## config.mk

```make
export PLATFORM = ihp-sg13g2
export DESIGN_NAME = if_fetch_queue
export DESIGN_NICKNAME = d
export VERILOG_FILES = /design/src/rtl/if_fetch_queue.sv
export SDC_FILE = /design/constraint.sdc
export NUM_CORES = 1
export LEC_CHECK = 0
export BUFFER_PORTS_ARGS = -buffer_cell sg13g2_buf_2
export CORE_AREA = 25 25 276 279
export CTS_BUF_LIST = sg13g2_buf_2 sg13g2_buf_4 sg13g2_buf_8
export DETAILED_ROUTE_END_ITERATION = 10
export DIE_AREA = 0 0 301 304
export GPL_TIMING_DRIVEN = 0
export HOLD_SLACK_MARGIN = 0.1
export PLACE_DENSITY_LB_ADDON = 0.25
export SLEW_MARGIN = 20
export SYNTH_ARGS = -nofsm -noshare
export SYNTH_HDL_FRONTEND = slang
export SYNTH_SLANG_ARGS = --single-unit
```

## constraint.sdc

```tcl
create_clock -name clk -period 1.6 [get_ports clk]
set_input_delay 0.16 -clock clk [delete_from_list [all_inputs] [get_ports clk]]
set_output_delay 0.16 -clock clk [all_outputs]
set_load 0.05 [all_outputs]
```

## src/rtl/if_fetch_queue.sv

```systemverilog
// Instruction-fetch front end: fetch PC, in-order imem request/response handling and a
// DEPTH-entry queue ahead of decode. Define IF_PERF_CNT_EN to add dequeue/bubble counters.
module if_fetch_queue #(
  parameter int               WIDTH    = 32,
  parameter int               DEPTH    = 4,
  parameter logic [WIDTH-1:0] RESET_PC = '0,
  parameter logic [WIDTH-1:0] PC_STEP  = 4
) (
  input  logic             clk,
  input  logic             rst,
  input  logic             jump_decode,
  input  logic             pcsrc_decode,
  input  logic [WIDTH-1:0] pc_jump,
  input  logic [WIDTH-1:0] pc_branch,
  input  logic             stall_pc,
  output logic             imem_req_valid,
  input  logic             imem_req_ready,
  output logic [WIDTH-1:0] imem_addr,
  input  logic             imem_rsp_valid,
  input  logic [WIDTH-1:0] imem_rsp_data,
  output logic             fetch_valid,
  output logic [WIDTH-1:0] instr_fetch,
`ifdef IF_PERF_CNT_EN
  output logic [WIDTH-1:0] pc_fetch,
  output logic [31:0]      perf_instr_cnt,
  output logic [31:0]      perf_bubble_cnt
`else
  output logic [WIDTH-1:0] pc_fetch
`endif
);

  localparam int CW = $clog2(DEPTH + 1);
  localparam int AW = $clog2(DEPTH);
  localparam logic [CW:0] DEPTH_C = (CW + 1)'(DEPTH);

  logic [WIDTH-1:0] fpc;
  logic [WIDTH-1:0] epc;
  logic [WIDTH-1:0] q_instr [DEPTH];
  logic [WIDTH-1:0] q_pc    [DEPTH];
  logic [AW-1:0]    wr_ptr;
  logic [AW-1:0]    rd_ptr;
  logic [CW-1:0]    count;
  logic [CW-1:0]    inflight;
  logic [CW-1:0]    drop;

  logic             redir;
  logic [WIDTH-1:0] target;
  logic [CW:0]      occupancy;
  logic             req_fire;
  logic             enq;
  logic             deq;
  logic             head_valid;

  assign redir      = jump_decode | pcsrc_decode;
  assign target     = jump_decode ? pc_jump : pc_branch;
  assign occupancy  = {1'b0, count} + {1'b0, inflight};
  assign head_valid = (count != '0);

  // Requests are credit-limited so every accepted response is guaranteed a queue slot.
  assign imem_req_valid = rst && !redir && (occupancy < DEPTH_C);
  assign imem_addr      = fpc;
  assign req_fire       = imem_req_valid && imem_req_ready;

  assign enq         = imem_rsp_valid && !redir && (drop == '0);
  assign fetch_valid = head_valid && !redir;
  assign deq         = fetch_valid && !stall_pc;
  assign instr_fetch = head_valid ? q_instr[rd_ptr] : '0;
  assign pc_fetch    = head_valid ? q_pc[rd_ptr] : '0;

  // epc tracks the address of the next kept response, so the queue needs no address FIFO.
  always_ff @(posedge clk or negedge rst) begin
    if (!rst) begin
      fpc      <= RESET_PC;
      epc      <= RESET_PC;
      wr_ptr   <= '0;
      rd_ptr   <= '0;
      count    <= '0;
      inflight <= '0;
      drop     <= '0;
    end else if (redir) begin
      fpc      <= target;
      epc      <= target;
      wr_ptr   <= '0;
      rd_ptr   <= '0;
      count    <= '0;
      drop     <= drop + inflight - CW'(imem_rsp_valid);
      inflight <= '0;
    end else begin
      if (req_fire)
        fpc <= fpc + PC_STEP;
      if (enq) begin
        epc    <= epc + PC_STEP;
        wr_ptr <= wr_ptr + 1'b1;
      end
      if (deq)
        rd_ptr <= rd_ptr + 1'b1;
      if (enq && !deq)
        count <= count + 1'b1;
      else if (!enq && deq)
        count <= count - 1'b1;
      if (imem_rsp_valid && (drop != '0))
        drop <= drop - 1'b1;
      inflight <= inflight + CW'(req_fire) - CW'(imem_rsp_valid && (drop == '0));
    end
  end

  always_ff @(posedge clk) begin
    if (enq) begin
      q_instr[wr_ptr] <= imem_rsp_data;
      q_pc[wr_ptr]    <= epc + PC_STEP;
    end
  end

`ifdef IF_PERF_CNT_EN
  always_ff @(posedge clk or negedge rst) begin
    if (!rst) begin
      perf_instr_cnt  <= '0;
      perf_bubble_cnt <= '0;
    end else begin
      if (deq)
        perf_instr_cnt <= perf_instr_cnt + 32'd1;
      if (!fetch_valid && !stall_pc)
        perf_bubble_cnt <= perf_bubble_cnt + 32'd1;
    end
  end
`endif

endmodule

```

## ihp-sg13g2_excerpts/config.mk

```make
# Some lines of ihp-sg13g2/config.mk
# A value set with ?= is a default, which the design's own settings replace.
export DONT_USE_CELLS += \
sg13g2_lgcp_1 \
sg13g2_sighold \
sg13g2_slgcp_1 \
sg13g2_dfrbp_2
export CORE_MARGIN ?= 17.5
export PLACE_DENSITY ?= 0.65
export MIN_ROUTING_LAYER    ?= Metal2
export MAX_ROUTING_LAYER    ?= Metal5
```

## ihp-sg13g2_excerpts/tech.lef

```lef
# Some lines of ihp-sg13g2/lef/sg13g2_tech.lef
LAYER Metal1
  TYPE ROUTING ;
  DIRECTION HORIZONTAL ;
  PITCH 0.42 ;
  WIDTH 0.16 ;
END Metal1
LAYER Metal2
  TYPE ROUTING ;
  DIRECTION VERTICAL ;
  PITCH 0.48 ;
  WIDTH 0.20 ;
END Metal2
LAYER Metal3
  TYPE ROUTING ;
  DIRECTION HORIZONTAL ;
  PITCH 0.42 ;
  WIDTH 0.20 ;
END Metal3
LAYER Metal4
  TYPE ROUTING ;
  DIRECTION VERTICAL ;
  PITCH 0.48 ;
  WIDTH 0.20 ;
END Metal4
LAYER Metal5
  TYPE ROUTING ;
  DIRECTION HORIZONTAL ;
  PITCH 0.42 ;
  WIDTH 0.20 ;
END Metal5
# Some lines of ihp-sg13g2/lef/sg13g2_stdcell.lef
SITE CoreSite
  CLASS CORE ;
  SIZE 0.48 BY 3.78 ;
END CoreSite
```

## ihp-sg13g2_excerpts/setRC.tcl

```tcl
# Some lines of ihp-sg13g2/setRC.tcl
# kohm/um and pF/um, for estimates until the routed wires are extracted.
set_layer_rc -layer Metal2 -resistance 2.53519E-03 -capacitance 1.69121E-04
set_layer_rc -layer Metal3 -resistance 1.54329E-03 -capacitance 1.82832E-04
set_layer_rc -layer Metal4 -resistance 6.31424E-04 -capacitance 1.66454E-04
set_layer_rc -layer Metal5 -resistance 6.84051E-04 -capacitance 8.57431E-05
set_wire_rc -signal -resistance 2.07259E-03 -capacitance 1.73072E-04
set_wire_rc -clock -resistance 2.48603E-03 -capacitance 1.44812E-04
```

## ihp-sg13g2_excerpts/cells.lib

```liberty
/* Excerpt of the cell library that the flow read, with its values unchanged. Cells: for some kinds
   of gate, the type with the most instances after synthesis (run 1). Some cells of the worst setup
   path after layout (run 1) are included. Delay tables are given for some arcs of that path.
   Further tables are examples, with their first few index points only. Other cells, attributes and
   tables are omitted. */
/* ihp-sg13g2/lib/sg13g2_stdcell_typ_1p20V_25C.lib */
library (sg13g2_stdcell_typ_1p20V_25C) {
  delay_model : table_lookup;
  capacitive_load_unit (1,pf);
  leakage_power_unit : "1pW";
  time_unit : "1ns";
  voltage_unit : "1V";
  nom_temperature : 25;
  nom_voltage : 1.2;
  operating_conditions (sg13g2_stdcell_typ_1p20V_25C) {
    process : 1;
    temperature : 25;
    voltage : 1.2;
  }
  power_lut_template (POWER_7x7ds1) {
    variable_1 : input_transition_time;
    variable_2 : total_output_net_capacitance;
  }
  lu_table_template (TIMING_DELAY_7x7ds1) {
    variable_1 : input_net_transition;
    variable_2 : total_output_net_capacitance;
  }
  power_lut_template (passive_POWER_7x1ds1) {
    variable_1 : input_transition_time;
  }
  cell (sg13g2_dfrbpq_1) {
    area : 48.9888;
    cell_leakage_power : 510.516;
    pin (Q) {
      direction : "output";
      function : "IQ";
      timing () {
        related_pin : "CLK";
        timing_sense : non_unate;
        timing_type : rising_edge;
        cell_fall (TIMING_DELAY_7x7ds1) {
          index_1 ("0.0186, 0.0966, 0.174, 0.3294, 0.6408, 1.263, 2.5074");
          index_2 ("0.001, 0.0234, 0.039, 0.0648, 0.108, 0.18, 0.3");
          values ( \
            "0.154285, 0.209118, 0.243731, 0.300859, 0.396453, 0.555453, 0.820278", \
            "0.191894, 0.246853, 0.281603, 0.338701, 0.434144, 0.593605, 0.857955", \
            "0.217177, 0.272107, 0.306819, 0.363899, 0.459339, 0.618299, 0.883161", \
            "0.253708, 0.308658, 0.343414, 0.400468, 0.495945, 0.654813, 0.919667", \
            "0.304544, 0.359502, 0.394272, 0.451322, 0.546755, 0.705678, 0.97054", \
            "0.373717, 0.428682, 0.463415, 0.520528, 0.615938, 0.774976, 1.03977", \
            "0.460282, 0.51517, 0.549932, 0.607023, 0.702482, 0.861511, 1.12629" \
          );
        }
      }
    }
    pin (CLK) {
      direction : "input";
      capacitance : 0.00276968;
      internal_power () {
        rise_power (passive_POWER_7x1ds1) {
          index_1 ("0.0186, 0.0966, 0.174");
          values ( \
            "0.0110468, 0.0106605, 0.0106869" \
          );
        }
      }
    }
    pin (D) {
      direction : "input";
      capacitance : 0.00141962;
    }
    pin (RESET_B) {
      direction : "input";
      capacitance : 0.00508666;
    }
    ff (IQ,IQN) {
      clear : "RESET_B'";
      clocked_on : "CLK";
      next_state : "D";
    }
  }
  cell (sg13g2_nand2_1) {
    area : 7.2576;
    cell_leakage_power : 81.2456;
    pin (Y) {
      direction : "output";
      function : "!(A*B)";
    }
    pin (A) {
      direction : "input";
      capacitance : 0.00288593;
    }
    pin (B) {
      direction : "input";
      capacitance : 0.00297812;
    }
  }
  cell (sg13g2_nor2_2) {
    area : 10.8864;
    pin (Y) {
      direction : "output";
      function : "!(A+B)";
      timing () {
        related_pin : "B";
        timing_sense : negative_unate;
        timing_type : combinational;
        cell_fall (TIMING_DELAY_7x7ds1) {
          index_1 ("0.0186, 0.0966, 0.174, 0.3294, 0.6408, 1.263, 2.5074");
          index_2 ("0.001, 0.0234, 0.039, 0.0648, 0.108, 0.18, 0.3");
          values ( \
            "0.0197571, 0.0476104, 0.0650549, 0.0937577, 0.141823, 0.221673, 0.354802", \
            "0.0386333, 0.0870498, 0.10944, 0.141944, 0.191559, 0.271936, 0.405015", \
            "0.0485818, 0.112864, 0.141504, 0.180362, 0.23623, 0.320312, 0.454285", \
            "0.060578, 0.150354, 0.188545, 0.239802, 0.308881, 0.40617, 0.549165", \
            "0.0757694, 0.202549, 0.257308, 0.327136, 0.420615, 0.5438, 0.714947", \
            "0.0931214, 0.270547, 0.349765, 0.451501, 0.580804, 0.751288, 0.973879", \
            "0.108972, 0.352664, 0.46555, 0.612956, 0.803258, 1.04346, 1.35258" \
          );
        }
      }
    }
    pin (A) {
      direction : "input";
      capacitance : 0.00580332;
    }
    pin (B) {
      direction : "input";
      capacitance : 0.00560432;
    }
  }
  cell (sg13g2_o21ai_1) {
    area : 9.072;
    cell_leakage_power : 126.64;
    pin (Y) {
      direction : "output";
      function : "!((A1+A2)*B1)";
      timing () {
        related_pin : "A1";
        timing_sense : negative_unate;
        timing_type : combinational;
        cell_rise (TIMING_DELAY_7x7ds1) {
          index_1 ("0.0186, 0.0966, 0.174, 0.3294, 0.6408, 1.263, 2.5074");
          index_2 ("0.001, 0.0234, 0.039, 0.0648, 0.108, 0.18, 0.3");
          values ( \
            "0.0668415, 0.223627, 0.330984, 0.508018, 0.804765, 1.29807, 2.12143", \
            "0.0953483, 0.256032, 0.363672, 0.540956, 0.837477, 1.33134, 2.15476", \
            "0.113884, 0.283765, 0.391799, 0.569293, 0.86581, 1.36012, 2.18272", \
            "0.14018, 0.334521, 0.447091, 0.626565, 0.923634, 1.41808, 2.24234", \
            "0.177062, 0.419033, 0.545726, 0.737104, 1.04045, 1.5361, 2.35958", \
            "0.230108, 0.545586, 0.69841, 0.92049, 1.25197, 1.76604, 2.59242", \
            "0.311662, 0.729801, 0.929623, 1.20332, 1.59581, 2.17108, 3.04503" \
          );
        }
      }
      internal_power () {
        related_pin : "B1";
        rise_power (POWER_7x7ds1) {
          index_1 ("0.0186, 0.0966, 0.174");
          index_2 ("0.001, 0.0234, 0.039");
          values ( \
            "0.00172614, 0.00224959, 0.00224182", \
            "0.00156982, 0.00200902, 0.00204874", \
            "0.00172095, 0.00186158, 0.00200056" \
          );
        }
      }
    }
    pin (A1) {
      direction : "input";
      capacitance : 0.00337155;
    }
    pin (A2) {
      direction : "input";
      capacitance : 0.0033406;
    }
    pin (B1) {
      direction : "input";
      capacitance : 0.00320963;
    }
  }
}
```

---- Use of the excerpt's cells after synthesis (run 1) ----
instances and area
  cell type                      count  area (µm²)
  dfrbpq_1                       331    16215.3
  o21ai_1                        186    1687.4
  nand2_1                        181    1313.6
  types not in the excerpt (32)  901    11978.6
  all cells                      1599   31194.9

---- Worst setup path after layout (run 1), arc by arc ----
Extracted parasitics: loads include the wires, and delays are computed at the effective capacitance, not at the whole load.
start of the path
  path type ............................... register to register
  clock arrival at the launching flip-flop .. 0.2940 ns
arc by arc
  cell type  arc       edges         wire delay to the input (ns)  slew at the input (ns)  fanout  load capacitance (pF)  arc delay (ns)
  dfrbpq_1   CLK -> Q  rise -> fall  0.0000                        0.0327                  1       0.0038                 0.1680
  buf_2      A -> X    fall -> fall  0.0000                        0.0219                  3       0.0144                 0.0806
  buf_2      A -> X    fall -> fall  0.0002                        0.0341                  8       0.0376                 0.1174
  a22oi_1    A1 -> Y   fall -> rise  0.0001                        0.0697                  3       0.0160                 0.1623
  buf_1      A -> X    rise -> rise  0.0002                        0.1663                  1       0.0078                 0.1220
  nor2_2     B -> Y    rise -> fall  0.0001                        0.0450                  4       0.0356                 0.0753
  o21ai_1    A1 -> Y   fall -> rise  0.0000                        0.0931                  1       0.0055                 0.1262
  buf_4      A -> X    rise -> rise  0.0000                        0.0925                  7       0.0640                 0.1612
  buf_4      A -> X    rise -> rise  0.0028                        0.0795                  3       0.0283                 0.1258
  buf_4      A -> X    rise -> rise  0.0002                        0.0454                  8       0.0475                 0.1230
  a21oi_1    A1 -> Y   rise -> fall  0.0007                        0.0625                  1       0.0058                 0.0776
  a21oi_1    B1 -> Y   fall -> rise  0.0001                        0.0585                  1       0.0041                 0.0775
at the end point
  data arrival time ....................... 1.7152 ns
  data required time ...................... 1.7728 ns
  slack ................................... 0.0576 ns

==> results.sh, run 1 <==
export IMPL_timing_hold_worst_start="pc_branch[26]"
export IMPL_tritoncts_num_buffers=51
export IMPL_worst_setup_slack_for_register_to_register_paths_ps=60
export IMPL_critical_path_peak_fanout=8
export IMPL_seq_area_frac_synth=0.5198
export IMPL_worst_setup_hold_path_clk_slew_ps=40
export IMPL_crit_path_max_incr_delay_ps=170
export IMPL_detail_route_vias_per_cell=6.151
export IMPL_share_of_layout_cells_above_drive_strength_1=0.2170
export IMPL_grt_use_total=0.1013
export IMPL_synth_flop_cell="dfrbpq_1"
export IMPL_metal3_wirelength_um=33140
export IMPL_coreArea_mm2=0.06251
export IMPL_area_growth_synth_to_final_pct=26.43
export IMPL_syn_instance_count=1599
export IMPL_detail_route_iter0_violations=949
export IMPL_post_layout_nonfiller_instances=2272
export IMPL_maxClockFrequency_mhz=648.3
export IMPL_die_x_um=301
export IMPL_dieArea_mm2=0.09150
export IMPL_dpl_hpwl_um=56320
export IMPL_timing_critical_path_to_type="flip-flop"
export IMPL_synth_ff_latch_count=331
export IMPL_setup_viol_count_final=0
export IMPL_worstReg2RegEnd="imem_addr[5]"
export IMPL_fin_crit_ps=1542
export IMPL_worst_hold_path_endpoint="epc[26]"
export IMPL_hold_path_depth=3
export IMPL_finalClockSkew_ps=6.542
export IMPL_global_route_wire_length_before_repair_um=107500
export IMPL_globalplace_congestion=0.5735
export IMPL_pin_count=201
export IMPL_synth_cell_types=35
export IMPL_syn_cell_area_mm2=0.03120
export IMPL_cp_cell_sequence="buf_2 > buf_2 > a22oi_1 > buf_1 > nor2_2 > o21ai_1 > buf_4 > buf_4 > buf_4 > a21oi_1 > a21oi_1"
export IMPL_slew_at_the_pin_closest_to_its_max_slew_limit_ps=365.1
export IMPL_report_final_hold_viol_count=0
export IMPL_multi_input_comb_area_mm2=0.01298
export IMPL_cp_required_ps=1770
export IMPL_max_fanout_violation_count=0
export IMPL_setup_repair_after_global_routing_missed_its_margin="true"
export IMPL_crit_reg2reg_launch="inflight[1]"
export IMPL_worst_setup_path_start_kind="flip-flop"
export IMPL_grt_overflow_total=0
export IMPL_timing_critical_path_slowest_stage_cell="dfrbpq_1"
export IMPL_most_common_layout_cells="dfrbpq_1 (324), tiehi (256), buf_2 (211)"
export IMPL_max_slew_margin_rel=0.8544
export IMPL_drt_pre_antenna_iters=4
export IMPL_wire_per_inst_um=32.01
export IMPL_ctsRootBufferMaster="buf_8"
export IMPL_synth_warnings=1
export IMPL_slew_viol_final=0
export IMPL_static_power_due_to_leakage_nw=1736
export IMPL_drc=0
export IMPL_cellPowerDensity_mw_per_mm2=534.6
export IMPL_total_power_mw=21.08
export IMPL_placementRows=66
export IMPL_tap_cell_count=0
export IMPL_antenna_left=0
export IMPL_worst_ir_drop_vdd_uv=18500
export IMPL_period_utilisation_layout=0.9640
export IMPL_metal4RoutedLength_um=3043
export IMPL_maxCapViolations=0
export IMPL_ctsHtreeMaxLevel=3
export IMPL_nFillCells=2997
export IMPL_postSynthAreaPerCell_um2=19.51
export IMPL_reg2regPathDepth=11
export IMPL_layout_nets=2370
export IMPL_maximum_number_of_pins_on_one_net_before_global_route_repair=11
export IMPL_clock_latency_ps=300
export IMPL_fin_tns_setup_ps=0
export IMPL_drt_wl_total_um=72730
export IMPL_die_y_um=304
export IMPL_place_inst=2153
export IMPL_cts_buffer_depth=3
export IMPL_first_global_vias=14520
export IMPL_path_common_cell="buf_4"
export IMPL_tritoncts_clock_tree="built"
export IMPL_cp_data_arrival_time_ps=1720
export IMPL_layout_cells_most_common="dfrbpq_1"
export IMPL_initial_antenna_violation_count=0
export IMPL_outcome="completed"
export IMPL_starting_utilization_of_the_core_area=0.4991
export IMPL_diodes=0
export IMPL_cts_sinks=331
export IMPL_holdCritPathClass="in2reg"
export IMPL_vias=13970
export IMPL_setup_cp_type="reg2reg"
export IMPL_wl_metal2_um=36520
export IMPL_seq_area_mm2=0.01623
export IMPL_fin_hold_ws_ps=117.8
export IMPL_port_buffers=197
[how the worst max path moves through the flow]
stage,startpoint,end,cells past startpoint
6_report,inflight[1],imem_addr[5],11
3_3_place_gp,rst,imem_addr[9],8
3_5_place_dp,rst,imem_addr[5],13
5_1_grt,rd_ptr[1],instr_fetch[12],8
4_1_cts,epc[2],q_pc[1][21],9
2_1_floorplan,imem_addr[4],imem_addr[26],8
[layer usage]
layer / GRT usage / up-vias / part of all wire
Metal5: 0 / - / 0.00026
Metal4: 0.003478 / 4 / 0.042
Metal3: 0.1682 / 412 / 0.46
Metal2: 0.2400 / 6518 / 0.50
Metal1: - / 7040 / -
[cells by family (layout without fill, tap and decap cells)]
logic type / after synthesis / count (layout) / share of synthesized area
compound gates: 324 / 324 / 0.1021
xor+xnor: 40 / 40 / 0.01861
buf+inv: 239 / 657 / 0.06840
flops: 331 / 331 / 0.5198
mux: 204 / 204 / 0.1596
other cells: 1 / 256 / 0.0002327
simple gates: 460 / 460 / 0.1312
[layout make-up]
type,count,area share
plain buffers,192,0.05368
clock buffers,57,0.03409
clock inverters,1,0.0002760
inverters,36,0.005014
multi-input cells,1028,0.3291
flip-flops and latches,331,0.4114
tie cells,256,0.04711
repair buffers,371,0.1193
[cells in the mapped netlist (6+ instances only)]
library cell,count,area (um^2)
nand4_1,33,359.3
nor2b_1,76,689.5
nand2b_1,8,72.58
a21oi_1,50,453.6
nand3_1,31,281.2
inv_1,35,190.5
mux2_1,140,2540
a21o_1,29,368.3
nor4_1,7,76.20
a221oi_1,10,145.2
and2_1,24,217.7
buf_4,24,348.4
buf_8,6,141.5
or2_1,8,72.58
mux4_1,64,2439
and4_1,11,159.7
xnor2_1,31,450.0
nor4_2,7,152.4
nor3_1,17,154.2
dfrbpq_1,331,16220
a22oi_1,49,531.6
buf_1,108,783.8
or4_1,8,116.1
xor2_1,9,130.6
buf_2,63,571.5
nand2_1,181,1314
nor2_1,37,268.5
o21ai_1,186,1687
[worst max-delay path, delay by kind of cell, from the launching register on]
| kind | cells | cell delay (ps) |
|---|---|---|
| flops | 1 | 170 |
| simple gates | 1 | 80 |
| buf+inv | 6 | 730 |
| compound gates | 4 | 450 |
[what timing repair did]
action	4_1_cts	5_1_grt
setup endpoints to repair	345	313
endpoints found under the hold margin	133	0
gates resized for setup	220	107
setup buffers	15	17
hold buffers	39	0
pin swaps	10	21
[sequential cells by signal (all words and copies together) (netlist names)]
name,count
count,3
q_instr,128
wr_ptr,2
drop,3
imem_addr,31
q_pc,128
epc,31
rd_ptr,2
inflight,3
[power breakdown]
group	total, mW	internal, mW	switching [mW]
clock	4.78	2.63	2.15
sequential	12.9	12.5	0.356
combinational	3.44	1.90	1.54
[through the flow]
step | instance area, um^2 | setup slack (ps) | util
global route | 39440 | -37.29 | 0.6310
CTS | 38700 | 1.059 | 0.6191
finish | 39440 | 57.55 | 0.6310
global placement | 34830 | -600.3 | 0.5573
floorplan | 33050 | 129.6 | -
detailed placement | 35570 | -976.3 | 0.5691
Power figures use the tool's default switching activity.
==> inputs of run 2 (changes only) <==
BUFFER_PORTS_ARGS = -buffer_cell sg13g2_buf_1   (was -buffer_cell sg13g2_buf_2)
PLACE_DENSITY = 0.68   (was default)
PLACE_DENSITY_LB_ADDON = default   (was 0.25)
SLEW_MARGIN = default   (was 20)
==> run 2 against run 1 <==
Effect of this change:
- setup slack worse by 1.1 ps
- design area up 0.14%
- critical path depth down 1
- global-route usage up 0.078 points
- clock-buffer cell count unchanged
- routed wire length up 2.0%
- worst hold slack better by 6.6 ps
- clock skew up 10 ps
- sequential share of layout area down 0.057 points
- final cell count up 1.1%
==> results.sh, run 2 (synthesized netlist as in run 1, its figures left out) <==
export IMPL_cts_buffer_depth=3
export IMPL_ctsRootBufferMaster="buf_8"
export IMPL_worst_setup_hold_path_clk_slew_ps=40
export IMPL_report_final_hold_viol_count=0
export IMPL_vias=14260
export IMPL_biggestRegsByFlops="q_instr x128, q_pc x128"
export IMPL_cp_required_ps=1770
export IMPL_grt_use_total=0.1021
export IMPL_placementRows=66
export IMPL_wire_per_inst_um=32.30
export IMPL_fin_tns_setup_ps=0
export IMPL_die_x_um=301
export IMPL_coreArea_mm2=0.06251
export IMPL_critical_path_peak_fanout=8
export IMPL_diodes=0
export IMPL_max_fanout_violation_count=0
export IMPL_worst_setup_path_start_kind="flip-flop"
export IMPL_initial_antenna_violation_count=0
export IMPL_share_of_layout_cells_above_drive_strength_1=0.1598
export IMPL_drc=0
export IMPL_area_growth_synth_to_final_pct=26.60
export IMPL_crit_path_max_incr_delay_ps=190
export IMPL_setup_cp_type="reg2reg"
export IMPL_routed_top_layer="Metal5"
export IMPL_first_global_vias=14500
export IMPL_drt_wl_total_um=74160
export IMPL_grt_overflow_total=0
export IMPL_static_power_due_to_leakage_nw=1728
export IMPL_timing_critical_path_slowest_stage_cell="dfrbpq_1"
export IMPL_cellPowerDensity_mw_per_mm2=534.8
export IMPL_dpl_cell_area_mm2=0.03522
export IMPL_dpl_hpwl_um=56630
export IMPL_detail_route_iter0_violations=761
export IMPL_slew_at_the_pin_closest_to_its_max_slew_limit_ps=431.5
export IMPL_maximum_number_of_pins_on_one_net_before_global_route_repair=11
export IMPL_tap_cell_count=0
export IMPL_globalplace_congestion=0.5683
export IMPL_outcome="completed"
export IMPL_timing_critical_path_to_type="flip-flop"
export IMPL_fin_hold_ws_ps=124.4
export IMPL_layout_nets=2394
export IMPL_clock_latency_ps=300
export IMPL_wl_metal2_um=36490
export IMPL_slew_viol_final=0
export IMPL_tritoncts_num_buffers=51
export IMPL_starting_utilization_of_the_core_area=0.4991
export IMPL_setup_repair_after_global_routing_missed_its_margin="true"
export IMPL_global_route_wire_length_before_repair_um=107600
export IMPL_worst_ir_drop_vdd_uv=15430
export IMPL_metal3_wirelength_um=34310
export IMPL_maxCapViolations=0
export IMPL_final_critical_path_setup_slack_ps=56.48
export IMPL_detail_route_vias_per_cell=6.212
export IMPL_dieArea_mm2=0.09150
export IMPL_pin_count=201
export IMPL_setup_viol_count_final=0
export IMPL_drt_pre_antenna_iters=5
export IMPL_cts_sinks=331
export IMPL_cp_cell_sequence="buf_2 > and4_1 > buf_8 > and4_1 > buf_2 > buf_4 > nand4_1 > buf_1 > o21ai_1 > a22oi_1"
export IMPL_cp_data_arrival_time_ps=1720
export IMPL_critical_path_buf_inv_count=5
export IMPL_ctsHtreeMaxLevel=3
export IMPL_fin_crit_ps=1544
export IMPL_finalClockSkew_ps=16.73
export IMPL_maxClockFrequency_mhz=647.9
export IMPL_total_power_mw=21.12
export IMPL_antenna_left=0
export IMPL_metal4RoutedLength_um=3315
export IMPL_tritoncts_clock_tree="built"
export IMPL_layout_cells_most_common="dfrbpq_1"
export IMPL_holdCritPathClass="in2reg"
export IMPL_critPathTopFamily="buffers and inverters"
export IMPL_most_common_layout_cells="dfrbpq_1 (324), buf_1 (294), tiehi (256)"
export IMPL_period_utilisation_layout=0.9647
export IMPL_die_y_um=304
export IMPL_max_slew_margin_rel=0.8279
export IMPL_port_buffers=197
export IMPL_minimum_setup_slack_after_placement_ps=-865.0
export IMPL_design_area_mm2=0.03950
## run 2: report_power, final
| group | internal [mW] | total (mW) | switching (mW) |
|---|---|---|---|
| clock network | 2.63 | 4.80 | 2.17 |
| logic | 1.91 | 3.46 | 1.55 |
| registers | 12.5 | 12.9 | 0.352 |
| total | 17.1 | 21.1 | 4.07 |
## run 2: final cells by class
class                      count  area, um^2
inverter                      36       197.8
sequential                   331       16230
buffer                       191        2081
multi-input combinational   1028       13000
clock buffer                  57        1344
timing repair buffer         396        4779
tie                          256        1858
clock inverter                 1       10.89
fill                        2997       23010
## run 2: final timing paths
| kind | startpoint | slack (ps) | depth (start not counted) | endpoint |
|---|---|---|---|---|
| worst max-delay path | imem_addr[3] | 60 | 10 | imem_addr[22] |
| worst min-delay path | pc_branch[4] | 120 | 3 | epc[4] |
| worst max register to register | imem_addr[3] | 60 | 10 | imem_addr[22] |
| worst min register to register | q_pc[3][13] | 280 | 2 | q_pc[3][13] |
| max in group asynchronous | rst | 550 | 5 | epc[10] |
| min in group asynchronous | rst | 190 | 2 | imem_addr[24] |
## run 2: timing repair
action,in CTS,in global routing
endpoints found under the setup margin,363,309
setup buffers,23,33
pin swaps,13,31
endpoints found under the hold margin,129,1
hold buffers,37,3
resized for setup,291,107
## run 2: metal layers
layer   GRT usage  vias to the layer above
Metal3     0.1717                      430
Metal4   0.004406                       11
Metal5          0                        -
Metal1          -                     7073
Metal2     0.2382                     6749
## run 2: metrics by stage
stage,util,instances
2_1_floorplan,-,1854
3_3_place_gp,0.5516,2051
3_5_place_dp,0.5635,2154
4_1_cts,0.6168,2266
5_1_grt,0.6318,2296
6_report,0.6318,2296
## run 2: tightest hold or removal path: cells and delay by family
kind,cells,cell delay [ps]
AO/OA/AOI/OAI,2,130
buffers and inverters,1,60
==> inputs of run 3 (changes only) <==
CTS_BUF_LIST = default   (was sg13g2_buf_2 sg13g2_buf_4 sg13g2_buf_8)
==> run 3 against run 2 <==
Effect of this change:
- clock skew fell by 4.5 ps
- setup slack got worse by 3.3 ps
- via count fell by 0.55%
- sequential cell count did not move
- final cell count fell by 0.13%
- worst hold slack improved by 23 ps
- first-iteration DRC count fell by 2.0%
- fmax fell by 0.21%
- sequential share of layout area fell by 1.2 points
- critical path depth did not move
==> results.sh, run 3 (synthesized netlist as in run 1, its figures left out) <==
export IMPL_finalClockSkew_ps=12.27
export IMPL_drt_wl_total_um=74590
export IMPL_drc=0
export IMPL_clock_latency_ps=320
export IMPL_p_int_mw=19.29
export IMPL_power_frac_seq=0.543
export IMPL_holdCritPathClass="in2async"
export IMPL_layout_nets=2391
export IMPL_coreArea_mm2=0.06251
export IMPL_seq_area_mm2=0.01623
export IMPL_setup_viol_count_final=0
export IMPL_tritoncts_num_buffers=51
export IMPL_layout_cells_most_common="dfrbpq_1"
export IMPL_wire_per_inst_um=32.53
export IMPL_antenna_left=0
export IMPL_worst_setup_path_start_kind="flip-flop"
export IMPL_crit_reg2reg_launch="epc[2]"
export IMPL_initial_antenna_violation_count=0
export IMPL_ctsHtreeMaxLevel=3
export IMPL_reg2regPathDepth=10
export IMPL_timing_critical_path_to_type="flip-flop"
export IMPL_biggestRegsByFlops="q_instr x128, q_pc x128"
export IMPL_dpl_hpwl_um=56630
export IMPL_detail_route_vias_per_cell=6.186
export IMPL_power_switching_mw=4.452
export IMPL_die_y_um=304
export IMPL_global_route_wire_length_before_repair_um=109000
export IMPL_vias=14180
export IMPL_starting_utilization_of_the_core_area=0.4991
export IMPL_cp_data_arrival_time_ps=1730
export IMPL_worst_ir_drop_vdd_uv=8937
export IMPL_port_buffers=197
export IMPL_worst_setup_slack_for_register_to_register_paths_ps=50
export IMPL_period_utilisation_layout=0.9668
export IMPL_most_common_layout_cells="dfrbpq_1 (323), buf_1 (296), tiehi (256)"
export IMPL_cellPowerDensity_mw_per_mm2=584.2
export IMPL_cp_required_ps=1790
export IMPL_place_inst=2154
export IMPL_diodes=0
export IMPL_maxCapViolations=0
export IMPL_minimum_setup_slack_after_placement_ps=-865.0
export IMPL_nFillCells=2878
export IMPL_grt_overflow_total=0
export IMPL_cts_sinks=331
export IMPL_first_global_vias=14490
export IMPL_ctsRootBufferMaster="buf_8"
export IMPL_share_of_layout_cells_above_drive_strength_1=0.1592
export IMPL_max_slew_margin_rel=0.8269
export IMPL_setup_cp_type="reg2reg"
export IMPL_dieArea_mm2=0.09150
export IMPL_grt_use_total=0.1035
export IMPL_globalplace_congestion=0.5683
export IMPL_maximum_number_of_pins_on_one_net_before_global_route_repair=11
export IMPL_detail_route_iter0_violations=746
export IMPL_tritoncts_clock_tree="built"
export IMPL_pin_count=201
export IMPL_max_fanout_violation_count=0
export IMPL_final_critical_path_setup_slack_ps=53.19
export IMPL_power_share_switching=0.1875
export IMPL_maxClockFrequency_mhz=646.5
export IMPL_cts_buffer_depth=3
export IMPL_report_final_hold_viol_count=0
export IMPL_tap_cell_count=0
export IMPL_die_x_um=301
export IMPL_fin_crit_ps=1547
export IMPL_outcome="completed"
export IMPL_static_power_due_to_leakage_nw=1699
export IMPL_post_layout_nonfiller_instances=2293
export IMPL_slew_at_the_pin_closest_to_its_max_slew_limit_ps=434.1
export IMPL_critical_path_peak_fanout=8
export IMPL_slew_viol_final=0
export IMPL_worstReg2RegEnd="q_pc[0][21]"
export IMPL_drt_pre_antenna_iters=5
export IMPL_worst_setup_hold_path_clk_slew_ps=30
export IMPL_area_growth_synth_to_final_pct=30.29
export IMPL_placementRows=66
export IMPL_clockPowerShare=0.310
export IMPL_combPwrFrac=0.147
export IMPL_multi_input_comb_area_mm2=0.01301
run 3: how the worst max path moves through the flow:
stage / cells after the start / slack [ps] / startpoint / to
after floorplan: 8 / 130 / imem_addr[4] / imem_addr[26]
after global placement: 8 / -1510 / rst / imem_addr[9]
after detailed placement: 13 / -860 / rst / imem_addr[11]
after CTS: 7 / -2 / rd_ptr[0] / pc_fetch[18]
after global routing: 10 / -30 / epc[2] / q_pc[0][21]
final: 10 / 50 / epc[2] / q_pc[0][21]
run 3: per-stage QoR:
stage / setup TNS [ps] / hold slack (ps) / util / area, um^2 / power [mW]
detailed placement: -98960 / 275.8 / 0.5635 / 35220 / 16.01
finish: 0 / 147.0 / 0.6502 / 40650 / 23.74
floorplan: 0 / 257.0 / - / 33050 / 15.20
global placement: -108770 / 270.9 / 0.5516 / 34480 / 15.87
global route: -107.7 / 119.5 / 0.6502 / 40650 / 24.37
CTS: -3.961 / 110.9 / 0.6348 / 39680 / 23.55
run 3: worst max-delay path: stages (launching register included):
cell and delay (ps):
dfrbpq_2 210, buf_16 80, buf_8 80, nand4_1 100, buf_4 120, nor4_2 190, buf_1 130, nand3_1 100
buf_2 120, xnor2_1 150, o21ai_1 120
run 3: what timing repair did:
action,4_1_cts,5_1_grt
hold buffers,40,1
setup endpoints to repair,361,321
endpoints found under the hold margin,135,6
gates resized for setup,297,113
setup buffers,20,32
pin swaps,13,28
run 3: area by class of cell:
cell class,instances,share of cell area
Sequential cell,331,0.3993
Multi-Input combinational cell,1028,0.3200
Timing Repair Buffer,393,0.1173
Clock buffer,58,0.05991
Buffer,191,0.05290
Tie cell,256,0.04571
Inverter,36,0.004866
run 3: power groups by stage:
stage          combinational, mW  clock [mW]  sequential (mW)
6_report                    3.49        7.37             12.9
3_5_place_dp                3.06           0             12.9
4_1_cts                     3.30        7.40             12.9
2_1_floorplan               2.22           0             13.0
5_1_grt                     3.74        7.68             12.9
3_3_place_gp                2.93           0             12.9
run 3: routing by layer:
layer,vias up,global-route usage,wire [um]
Metal1,7067,-,-
Metal2,6709,0.2441,37570
Metal3,402,0.1723,34150
Metal4,6,0.003942,2851
Metal5,-,0,15
